[src/rtl/io_uart_tx.sv]
// IO-space peripheral: 5-bit LED latch, UART transmit data port with FIFO, and status/control.
// Queued bytes are sent on TXD as 8N1 frames, BAUD_DIV clock cycles per bit.
module io_uart_tx #(
    parameter int unsigned BAUD_DIV   = 434,
    parameter int unsigned FIFO_DEPTH = 8
) (
    input  logic        clk,
    input  logic        resetn,
    input  logic [31:0] IO_mem_addr,
    output logic [31:0] IO_mem_rdata,
    input  logic [31:0] IO_mem_wdata,
    input  logic        IO_mem_wr,
    output logic [4:0]  LEDS,
    output logic        TXD
);
    localparam int unsigned AW = $clog2(FIFO_DEPTH);
    localparam logic [15:0] BAUD_RELOAD = 16'(BAUD_DIV - 1);
    localparam logic [AW:0] FULL_COUNT  = (AW+1)'(FIFO_DEPTH);
    localparam logic [AW:0] CNT_ONE     = (AW+1)'(1);
    localparam logic [AW-1:0] PTR_ONE   = AW'(1);

    typedef enum logic [1:0] {IDLE, START, DATA, STOP} state_t;

    logic          sel_leds, sel_data, sel_stat;
    logic [7:0]    fifo_mem [FIFO_DEPTH];
    logic [AW-1:0] rd_ptr, wr_ptr;
    logic [AW:0]   count;
    logic          full, busy, overflow;
    logic          push_req, push, pop, clear_ovf;

    state_t        state, state_nx;
    logic [15:0]   baud_cnt, baud_nx;
    logic [2:0]    bit_idx, bit_nx;
    logic [7:0]    shift, shift_nx;
    logic          txd_nx;
    logic          unused_bits;

    assign sel_leds  = IO_mem_addr[22] & IO_mem_addr[2];
    assign sel_data  = IO_mem_addr[22] & IO_mem_addr[3];
    assign sel_stat  = IO_mem_addr[22] & IO_mem_addr[4];
    assign unused_bits = ^{IO_mem_addr[31:23], IO_mem_addr[21:5], IO_mem_addr[1:0],
                           IO_mem_wdata[31:8]};

    assign full      = (count == FULL_COUNT);
    assign busy      = (state != IDLE) | (count != '0);
    assign push_req  = IO_mem_wr & sel_data;
    // A full FIFO still takes the byte when the transmitter frees a slot this cycle.
    assign push      = push_req & (~full | pop);
    assign clear_ovf = IO_mem_wr & sel_stat & IO_mem_wdata[2];

    always_comb begin
        state_nx = state;
        baud_nx  = baud_cnt;
        bit_nx   = bit_idx;
        shift_nx = shift;
        pop      = 1'b0;
        case (state)
            IDLE: begin
                if (count != '0) begin
                    pop      = 1'b1;
                    shift_nx = fifo_mem[rd_ptr];
                    state_nx = START;
                    baud_nx  = BAUD_RELOAD;
                end
            end
            START: begin
                if (baud_cnt == '0) begin
                    state_nx = DATA;
                    bit_nx   = '0;
                    baud_nx  = BAUD_RELOAD;
                end else begin
                    baud_nx = baud_cnt - 16'd1;
                end
            end
            DATA: begin
                if (baud_cnt == '0) begin
                    baud_nx = BAUD_RELOAD;
                    if (bit_idx == 3'd7) state_nx = STOP;
                    else                 bit_nx   = bit_idx + 3'd1;
                end else begin
                    baud_nx = baud_cnt - 16'd1;
                end
            end
            STOP: begin
                if (baud_cnt == '0) begin
                    // Chain straight into the next start bit when more data is queued.
                    if (count != '0) begin
                        pop      = 1'b1;
                        shift_nx = fifo_mem[rd_ptr];
                        state_nx = START;
                        baud_nx  = BAUD_RELOAD;
                    end else begin
                        state_nx = IDLE;
                        baud_nx  = '0;
                    end
                end else begin
                    baud_nx = baud_cnt - 16'd1;
                end
            end
            default: state_nx = IDLE;
        endcase
    end

    // TXD is registered from the next-state values so it changes only on clock edges.
    always_comb begin
        txd_nx = 1'b1;
        case (state_nx)
            START:   txd_nx = 1'b0;
            DATA:    txd_nx = shift_nx[bit_nx];
            default: txd_nx = 1'b1;
        endcase
    end

    always_ff @(posedge clk) begin
        if (!resetn) begin
            state    <= IDLE;
            baud_cnt <= '0;
            bit_idx  <= '0;
            shift    <= '0;
            TXD      <= 1'b1;
            rd_ptr   <= '0;
            wr_ptr   <= '0;
            count    <= '0;
            overflow <= 1'b0;
            LEDS     <= '0;
        end else begin
            state    <= state_nx;
            baud_cnt <= baud_nx;
            bit_idx  <= bit_nx;
            shift    <= shift_nx;
            TXD      <= txd_nx;
            if (IO_mem_wr & sel_leds) LEDS <= IO_mem_wdata[4:0];
            if (push) wr_ptr <= wr_ptr + PTR_ONE;
            if (pop)  rd_ptr <= rd_ptr + PTR_ONE;
            if (push & ~pop)      count <= count + CNT_ONE;
            else if (pop & ~push) count <= count - CNT_ONE;
            overflow <= (push_req & ~push) | (overflow & ~clear_ovf);
        end
    end

    always_ff @(posedge clk) begin
        if (push) fifo_mem[wr_ptr] <= IO_mem_wdata[7:0];
    end

    always_comb begin
        IO_mem_rdata = '0;
        if (sel_leds) IO_mem_rdata |= {27'b0, LEDS};
        if (sel_stat) IO_mem_rdata |= {19'b0, 5'(count), 5'b0, overflow, full, busy};
    end
endmodule

[config.mk]
export PLATFORM = ihp-sg13g2
export DESIGN_NAME = io_uart_tx
export DESIGN_NICKNAME = d
export VERILOG_FILES = /design/src/rtl/io_uart_tx.sv
export SDC_FILE = /design/constraint.sdc
export NUM_CORES = 1
export LEC_CHECK = 0
export BUFFER_PORTS_ARGS = -buffer_cell sg13g2_buf_2
export CAP_MARGIN = 0
export CORE_ASPECT_RATIO = 0.9
export CORE_UTILIZATION = 51
export CTS_CLUSTER_SIZE = 7
export DETAILED_ROUTE_END_ITERATION = 7
export PLACE_DENSITY = 0.82
export SKIP_LAST_GASP = 1
export SLEW_MARGIN = 25
export SYNTH_ARGS = -nofsm -noshare
export SYNTH_HDL_FRONTEND = slang
export SYNTH_SLANG_ARGS = --single-unit
[constraint.sdc]
create_clock -name clk -period 1.7 [get_ports clk]
set_input_delay 0.34 -clock clk [delete_from_list [all_inputs] [get_ports clk]]
set_output_delay 0.34 -clock clk [all_outputs]
set_load 0.01 [all_outputs]
==> results of run 1 <==
[per-stage QoR]
step	area (µm²)	util, %	power, µW	TNS, ps
4_1_cts	13300	66.7	10700	-34.4
5_1_grt	13600	67.8	11500	-53.0
2_1_floorplan	11500	-	6140	0
3_5_place_dp	11700	58.5	6700	-549
6_report	13600	67.8	11000	0
3_3_place_gp	11700	58.5	6590	-57.0
[synthesized netlist by cell type, drive strengths merged (2+ instances only)]
cell and number:
nor2 41, nor3 11, inv 12, nor2b 9, nand2 26, dfrbpq 113
xnor2 6, a22oi 9, o21ai 27, or4 4, buf 69, nand4 6
mux4 16, nor4 6, nand3 17, a21o 6, a21oi 27, a221oi 5
xor2 4, or2 2, and2 28, mux2 80, and3 5
[final cells by class]
class,count,share of cell area [%]
sequential,113,40.8
clock buffer,49,11.1
inverter,12,0.482
tie,136,7.28
timing repair buffer,98,7.00
multi-input combinational,339,32.7
clock inverter,15,0.602
[layer usage]
metal	routed length [µm]	global-route usage, %	vias up	share of wire, %
Metal1	-	-	2276	-
Metal5	19	0	-	0.093
Metal3	7900	12.1	184	38
Metal2	11500	23.6	2116	56
Metal4	1130	0.364	4	5.5
[flip-flops by register name, summed over array words and instances (netlist names), named ones only]
| name | count |
|---|---|
| wr_ptr | 3 |
| baud_cnt | 16 |
| shift | 8 |
| count | 4 |
| rd_ptr | 3 |
| fifo_mem | 64 |
| TXD | 1 |
| bit_idx | 3 |
| overflow | 1 |
| state | 2 |
| LEDS | 5 |
[logic make-up (layout without fill, tap and decap cells)]
logic type,after synthesis,in the layout,synth area share (%)
DFF,113,113,52.4
xor gates and xnor gates,10,10,1.37
AOI/OAI and AO/OA,74,74,7.02
and+or+nand+nor,159,159,13.4
muxes,96,96,19.5
other,2,136,0.137
buffers and inverters,81,174,6.18
[timing repair]
| action | in CTS | in global routing |
|---|---|---|
| setup buffers | 3 | 13 |
| pin swaps | 3 | 5 |
| gates resized for setup | 5 | 19 |
| endpoints found under the setup margin | 58 | 38 |
[power groups by stage]
stage                     clock network (µW)  logic (µW)  registers [µW]
final                                   3910        2680            4440
after global routing                    4110        2930            4470
after CTS                               3940        2350            4430
after detailed placement                   0        2250            4450
after global placement                     0        2160            4430
after floorplan                            0        1800            4340
[worst max path at each step]
| stage | startpoint | endpoint |
|---|---|---|
| after global routing | baud_cnt[3] | TXD |
| final | baud_cnt[3] | TXD |
| after global placement | baud_cnt[1] | TXD |
| after CTS | baud_cnt[15] | TXD |
| after detailed placement | baud_cnt[15] | TXD |
| after floorplan | baud_cnt[0] | fifo_mem[2][2] |
==> run_results.csv, run 1 <==
group,metric,value,unit
worst_setup_path,crit_slowest_cell,"nand3_1",
synth,synth_cells,535,
clocking,cts_root_buf,"buf_8",
global_route,grt_pass1_vias,4578,
timing,fin_ws,40.5,ps
pwr,power.switching,2760,µW
worst_setup_path,cp-start-kind,"flip-flop",
finish,drive_gt1_share,15.2,%
worst_setup_path,criticalPathCategory,"flip-flop to flip-flop",
drt,via_per_inst,6.01,
timing,period_share,97.6,%
worst_setup_path,rr_worst_depth,10,
worst_setup_path,critPathBufInv,3,
status,status,"finished with violations",
timing,hold_ws,181,ps
timing,worst_pin_slew,350,ps
floorplanning,start_util,52.8,%
timing,finalSetupViolCount,0,
drt,drc_errors,0,
global_route,grt_antenna_before_repair,0,
clocking,cts_max_path_buffers,3,
worst_setup_path,cp_cell_sequence,"nor4_2 > buf_4 > buf_1 > nand2_2 > nor2_1 > a21o_1 > nand3_1 > mux2_1 > inv_1 > a221oi_1",
synth,ys.warnings.count,1,
min_path,whs_path_depth,2,
min_path,min_path_type,"input port to flip-flop",
placed_design,routabilityCongestion,0.458,
timing,rsz0062_at_grt,"true",
global_route,grt_overflow_total,0,
timing,hold_viol,0,
synth,synth.area.top_cells,"dfrbpq_1, mux2_1, mux4_1",
min_path,holdCritStartpoint,"IO_mem_wdata[1]",
worst_setup_path,r2r_setup_slack,40,ps
clocking,cts_hold_buf,0,
drt,num_vias,4580,
clocking,numCtsBuffers,49,
synth,syn_avg_cell_area,19.7,µm²
pwr,power.share.clock,35.5,%
placed_design,detailedPlace.worstSlack,-106,ps
finish,area_growth,28.3,%
drt,firstDrtPassIters,4,
finish,stdcell_count,762,
global_route,grt_pass1_wl,31800,µm
floorplanning,die_y,172,µm
finish,layout_common_cells,"tiehi, dfrbpq_1, mux2_1",
clocking,htree_levels,5,
worst_setup_path,r2r-start,"baud_cnt[3]",
placed_design,dp_cells,683,
synth,yosysTopAreaCell,"dfrbpq_1",
finish,fill_cells,828,
synth,synthFlopType,"dfrbpq_1",
drt,routedWlPerCell,27.0,µm
pwr,p_per_area,813,nW/µm²
clocking,cts_tree,"done",
synth,yosysTopAreaCellShare,52.4,%
global_route,grt_max_degree,17,
pwr,ir_drop,0.00829,V
finish,regArea,5540,µm²
min_path,hold_end,"fifo_mem[0][1]",
placed_design,hpwlAfterDp,14000,µm
drt,route.antenna.remaining_nets,0,
clocking,cts_sinks,113,
floorplanning,core,20000,µm²
clocking,clock_latency,370,ps
worst_setup_path,critPathMaxFanout,4,
floorplanning,die_area,32000,µm²
worst_setup_path,critPathCaptureType,"flip-flop",
timing,slew_headroom,86.0,%
finish,final_common_cell,"tiehi",
synth,ys_ff_latch,113,
timing,fmax,0.603,GHz
pwr,p_seq_share,40.2,%
synth,synth_seq_area_share,52.4,%
finish,insertedDiodeCount,0,
pwr,p_sw_share,25.0,%
finish,nNetsFinal,816,
pwr,p_leak,0.521,µW
worst_setup_path,worstPathRequired,1910,ps
worst_setup_path,crit_arrival,1870,ps
timing,finalCriticalPeriod,1660,ps
drt,wl,20500,µm
synth,synth_area,10600,µm²
floorplanning,num_io_pins,105,
drt,drt_iter0_markers,253,
synth,synth.distinct_cells,36,
floorplanning,row_count,35,
run,cap_violations,0,
worst_setup_path,cp.depth,10,
clocking,cts.clk_slew.worst_paths,20,ps
floorplanning,fp.dieW,187,µm
placed_design,io_buffers,29,
pwr,p_int,8270,µW
status,violations,"max-fanout violations",
worst_setup_path,r2r-end,"TXD",
pwr,combPwrFrac,24.3,%
worst_setup_path,cpPeakStageDelay,200,ps
finish,multiInputGateArea,4430,µm²
global_route,gr-usage-all-layers,8.70,%
timing,skew,12.8,ps
floorplanning,well_tap_count,0,
worst_setup_path,path_delay_family,"simple AND/OR/NAND/NOR gates",
timing,drv_fanout,1,
timing,maxSlewViolCount,0,
Note: power is estimated with default switching activity, not from simulation.
==> run 2, diff against run 1 <==
--- a/config.mk
+++ b/config.mk
@@ -11,7 +11,7 @@
 export CORE_UTILIZATION = 51
 export CTS_CLUSTER_SIZE = 7
 export DETAILED_ROUTE_END_ITERATION = 7
-export PLACE_DENSITY = 0.82
+export PLACE_DENSITY_LB_ADDON = 0.08
 export SKIP_LAST_GASP = 1
 export SLEW_MARGIN = 25
 export SYNTH_ARGS = -nofsm -noshare
==> run 2 against run 1 <==
- the run still ends with max-fanout violations unresolved
- clock power is essentially flat
- worst setup slack lost 20 ps
- fmax down 1.2%
- register-to-register slack worse by 20 ps
- flip-flop and latch count is the same
- final cell count rose by 2.5%
- largest power group unchanged
==> run_results.csv, run 2 (same netlist as run 1, synthesis figures left out) <==
group,metric,value,unit
finish,area_growth,30.2,%
drt,route.antenna.remaining_nets,0,
clocking,cts_max_path_buffers,3,
floorplanning,die_y,172,µm
drt,firstDrtPassIters,4,
timing,period_share,98.8,%
clocking,cts.clk_slew.worst_paths,20,ps
finish,drive_gt1_share,17.3,%
global_route,grt_pass1_wl,29500,µm
worst_setup_path,critPathCaptureType,"flip-flop",
global_route,grt_max_degree,17,
drt,drt_iter0_markers,204,
finish,nNetsFinal,835,
worst_setup_path,critPathMaxFanout,6,
floorplanning,core,20000,µm²
drt,routedWlPerCell,24.9,µm
worst_setup_path,worstPathRequired,1920,ps
pwr,power.share.clock,35.6,%
clocking,htree_levels,5,
floorplanning,die_area,32000,µm²
worst_setup_path,crit_arrival,1900,ps
floorplanning,row_count,35,
drt,drc_errors,0,
finish,regMostFlops,"fifo_mem",
pwr,p_sw_share,24.9,%
timing,hold_ws,189,ps
global_route,grt_pass1_vias,4475,
clocking,cts_tree,"done",
floorplanning,fp.dieW,187,µm
drt,num_vias,4339,
min_path,min_path_type,"input port to flip-flop",
placed_design,routabilityCongestion,0.482,
drt,via_per_inst,5.56,
drt,wl,19500,µm
timing,fmax,0.596,GHz
pwr,ir_drop,0.0109,V
clocking,numCtsBuffers,49,
global_route,grt_antenna_before_repair,0,
finish,largest_register_ffs,64,
timing,skew,15.5,ps
finish,insertedDiodeCount,0,
timing,finalSetupViolCount,0,
pwr,power.switching,2740,µW
run,cap_violations,0,
timing,slew_headroom,85.4,%
pwr,p_leak,0.493,µW
timing,maxSlewViolCount,0,
status,violations,"max-fanout violations",
clocking,clock_latency,370,ps
timing,finalCriticalPeriod,1680,ps
floorplanning,start_util,52.8,%
placed_design,io_buffers,29,
finish,top_regs,"fifo_mem: 64 flops, baud_cnt: 16 flops, shift: 8 flops",
floorplanning,num_io_pins,105,
floorplanning,well_tap_count,0,
finish,final_common_cell,"tiehi",
pwr,combPwrFrac,24.4,%
worst_setup_path,criticalPathCategory,"flip-flop to flip-flop",
clocking,cts_sinks,113,
timing,fin_ws,20.9,ps
timing,hold_viol,0,
pwr,p_per_area,799,nW/µm²
clocking,cts_root_buf,"buf_8",
finish,fill_cells,898,
global_route,grt_overflow_total,0,
timing,worst_pin_slew,365,ps
timing,rsz0062_at_grt,"true",
global_route,gr-usage-all-layers,8.08,%
worst_setup_path,cp-start-kind,"flip-flop",
placed_design,hpwlAfterDp,14200,µm
pwr,p_seq_share,40.0,%
placed_design,detailedPlace.worstSlack,-0.783,ps
pwr,p_int,8260,µW
finish,layout_common_cells,"tiehi, dfrbpq_1, mux2_1",
timing,drv_fanout,1,
status,status,"finished with violations",
clocking,cts_hold_buf,0,
pwr,power,11000,µW
## run 2: cell types whose count changed in the layout (fill, tap and decap cells not counted), moves of 2 or more
cell and delta:
nor2_1 -2, and2_1 -2, buf_1 +11, dfrbpq_1 -2, nor2_2 +2, buf_2 +7
dfrbpq_2 +2, and2_2 +2
## run 2: power by group through the flow
| stage | Combinational [µW] | Clock, µW | Sequential (µW) |
|---|---|---|---|
| 5_1_grt | 2940 | 4100 | 4430 |
| 6_report | 2680 | 3920 | 4390 |
| 2_1_floorplan | 1800 | 0 | 4340 |
| 4_1_cts | 2380 | 3930 | 4380 |
| 3_3_place_gp | 2290 | 0 | 4390 |
| 3_5_place_dp | 2350 | 0 | 4410 |
## run 2: repair_timing
action,CTS,global route
endpoints found under the setup margin,1,77
setup buffers,0,19
pin swaps,0,19
gates resized for setup,2,33
## run 2: per-layer routing
layer | track usage (%) | routed length [µm]
Metal5 | 0 | 0
Metal2 | 20.2 | 10700
Metal4 | 0 | 442
Metal3 | 12.8 | 8320
## run 2: final timing paths
kind	depth (start not counted)	endpoint	slack, ps	from
worst max-delay path	11	TXD	20	baud_cnt[11]
worst min-delay path	2	fifo_mem[0][3]	190	IO_mem_wdata[3]
worst max register to register	11	TXD	20	baud_cnt[11]
worst min register to register	2	baud_cnt[15]	290	baud_cnt[15]
## run 2: critical path: stages (launching register included)
cell      delay, ps
dfrbpq_2        180
nor4_2          170
buf_2           120
nand3_1         120
o21ai_1         190
buf_4           160
buf_2            90
nor2_1           50
a21oi_1         110
or4_1           120
nand4_1         100
a221oi_1        120
## run 2: layout make-up
class / instances / area, µm² / area share [%]
flip-flops and latches: 113 / 5540 / 40.3
multi-input cells: 339 / 4470 / 32.5
clock buffers: 49 / 1500 / 10.9
repair buffers: 117 / 1110 / 8.04
tie cells: 136 / 987 / 7.17
clock inverters: 15 / 81.6 / 0.593
inverters: 12 / 65.3 / 0.475
## run 2: through the flow
| stage | area (µm²) | std cells | util, % | setup TNS (ps) |
|---|---|---|---|---|
| floorplan | 11500 | 669 | - | 0 |
| global placement | 11900 | 699 | 59.3 | -66.0 |
| detailed placement | 11900 | 699 | 59.3 | -0.783 |
| CTS | 13500 | 763 | 67.3 | 0 |
| global route | 13800 | 781 | 68.8 | -715 |
| finish | 13800 | 781 | 68.8 | 0 |
==> run 3, diff against run 2 <==
--- a/config.mk
+++ b/config.mk
@@ -11,7 +11,7 @@
 export CORE_UTILIZATION = 51
 export CTS_CLUSTER_SIZE = 7
 export DETAILED_ROUTE_END_ITERATION = 7
-export PLACE_DENSITY_LB_ADDON = 0.08
+export PLACE_DENSITY = 0.9
 export SKIP_LAST_GASP = 1
 export SLEW_MARGIN = 25
 export SYNTH_ARGS = -nofsm -noshare
==> run 3 against run 2 <==
- the run ends with max-fanout violations, negative setup slack unresolved
- register-to-register slack worse by 150 ps
- critical path type unchanged
- largest cell class unchanged
- core utilization shrank 0.47 points
- clock power about the same
- power up 0.82%
==> run_results.csv, run 3 (same netlist as run 1, synthesis figures left out) <==
group,metric,value,unit
status,status,"finished with violations",
status,violations,"max-fanout violations, negative setup slack",
floorplanning,die_area,32000,µm²
worst_setup_path,critPathCapture,"TXD",
pwr,p_sw_share,25.7,%
pwr,power.switching,2850,µW
global_route,grt_pass1_wl,32500,µm
drt,firstDrtPassIters,5,
pwr,combPwrFrac,24.5,%
finish,area_growth,29.3,%
clocking,clock_latency,370,ps
drt,wl_metal4,1740,µm
clocking,cts_hold_buf,0,
floorplanning,row_count,35,
floorplanning,start_util,52.8,%
drt,drc_errors,0,
timing,finalSetupViolCount,1,
pwr,ir_drop,0.0111,V
timing,skew,16.6,ps
drt,routedWlPerCell,28.9,µm
worst_setup_path,worstPathRequired,1910,ps
timing,slew_headroom,84.6,%
floorplanning,num_io_pins,105,
worst_setup_path,r2r-start,"state[1]",
clocking,cts_tree,"done",
timing,rsz0062_at_grt,"true",
pwr,p_int,8230,µW
placed_design,io_buffers,29,
timing,period_share,108,%
worst_setup_path,r2r_setup_slack,-130,ps
run,cap_violations,0,
finish,largest_register_ffs,64,
worst_setup_path,r2r-end,"TXD",
floorplanning,well_tap_count,0,
drt,num_vias,4812,
placed_design,routabilityCongestion,0.451,
finish,layout_common_cells,"tiehi, dfrbpq_1, mux2_1",
drt,via_per_inst,6.20,
finish,insertedDiodeCount,0,
global_route,grt_overflow_total,0,
pwr,p_leak,0.514,µW
pwr,p_per_area,811,nW/µm²
drt,drt-metal2-wl,12200,µm
timing,hold_viol,0,
finish,drive_gt1_share,16.5,%
drt,drt_iter0_markers,337,
finish,regMostFlops,"fifo_mem",
global_route,grt_max_degree,17,
worst_setup_path,crit_arrival,2040,ps
floorplanning,fp.dieW,187,µm
timing,finalCriticalPeriod,1830,ps
worst_setup_path,crit_start,"state[1]",
worst_setup_path,rr_worst_depth,9,
pwr,power.share.clock,35.3,%
clocking,cts.clk_slew.worst_paths,20,ps
clocking,cts_max_path_buffers,3,
pwr,p_seq_share,40.2,%
global_route,grt_pass1_vias,4705,
worst_setup_path,cp-start-kind,"flip-flop",
finish,final_common_cell,"tiehi",
finish,top_regs,"fifo_mem: 64 flops, baud_cnt: 16 flops, shift: 8 flops",
timing,drv_fanout,1,
finish,nNetsFinal,830,
drt,wl,22400,µm
clocking,cts_sinks,113,
timing,worst_pin_slew,386,ps
worst_setup_path,critPathMaxFanout,6,
pwr,power,11100,µW
min_path,min_path_type,"input port to flip-flop",
clocking,htree_levels,5,
timing,tns,-129,ps
clocking,numCtsBuffers,49,
worst_setup_path,crit_slowest_cell,"a221oi_1",
worst_setup_path,cp_cell_sequence,"buf_1 > inv_1 > nor2_1 > nand3_1 > a221oi_1 > nor3_2 > o21ai_1 > nand4_1 > a221oi_1",
worst_setup_path,crit_path_frequent_cell,"a221oi_1",
clocking,cts_root_buf,"buf_8",
placed_design,hpwlAfterDp,14100,µm
floorplanning,die_y,172,µm
global_route,grt_antenna_before_repair,0,
worst_setup_path,criticalPathCategory,"flip-flop to flip-flop",
floorplanning,core,20000,µm²
drt,route.antenna.remaining_nets,0,
placed_design,detailedPlace.worstSlack,-89.9,ps
timing,maxSlewViolCount,0,
finish,fill_cells,832,
global_route,gr-usage-all-layers,8.93,%
worst_setup_path,cpPeakStageDelay,340,ps
drt,route.metal3.wl,8360,µm
timing,fmax,0.547,GHz
worst_setup_path,critPathCaptureType,"flip-flop",
timing,fin_ws,-129,ps
run 3: cell count changes in the layout (fill, tap and decap cells not counted), sizes merged:
| cell | change |
|---|---|
| buf | -5 |
run 3: cell type report:
class                   instances  area (µm²)  share of cell area [%]
flip-flops and latches        113        5540                    40.6
multi-input cells             339        4460                    32.6
clock buffers                  49        1500                    11.0
repair buffers                112        1030                    7.50
tie cells                     136         987                    7.22
clock inverters                15        81.6                   0.598
inverters                      12        65.3                   0.478
run 3: what timing repair did:
item / in CTS / in global routing
cloned: 0 / 0
pin swaps: 5 / 20
setup buffers: 9 / 19
resized for setup: 5 / 31
endpoints found under the setup margin: 69 / 68
run 3: metal layers:
metal / GRT usage, % / vias to the layer above / part of all wire, %
Metal5: 0 / - / 0.20
Metal4: 0.462 / 7 / 7.8
Metal3: 12.3 / 274 / 37
Metal2: 24.3 / 2230 / 55
Metal1: - / 2301 / -
run 3: worst min-delay path by stage:
stage	startpoint	endpoint	slack, ps	cells after the start
3_5_place_dp	baud_cnt[15]	baud_cnt[15]	280	2
6_report	IO_mem_wdata[3]	fifo_mem[7][3]	170	2
3_3_place_gp	baud_cnt[15]	baud_cnt[15]	270	2
2_1_floorplan	baud_cnt[15]	baud_cnt[15]	250	2
5_1_grt	IO_mem_wdata[3]	fifo_mem[7][3]	120	2
4_1_cts	IO_mem_wdata[3]	fifo_mem[7][3]	160	2
run 3: power groups by stage:
stage,logic [µW],registers (µW),clock network (µW)
CTS,2370,4430,3920
detailed placement,2250,4450,0
global route,2950,4490,4090
finish,2720,4450,3910
global placement,2140,4420,0
floorplan,1800,4340,0
run 3: stage by stage:
step                instance area, µm²  hold slack [ps]  instances  util, %
floorplan                        11500              254        669        -
global placement                 11700              267        688     58.6
detailed placement               11700              284        688     58.6
CTS                              13400              159        761     67.1
global route                     13700              124        776     68.3
finish                           13700              170        776     68.3
run 3: critical path: cells and delay by family (launching register included):
kind / cells / cell delay [ps]
and+or+nand+nor: 4 / 530
AOI/OAI and AO/OA: 3 / 590
DFF: 1 / 240
buffers and inverters: 2 / 310
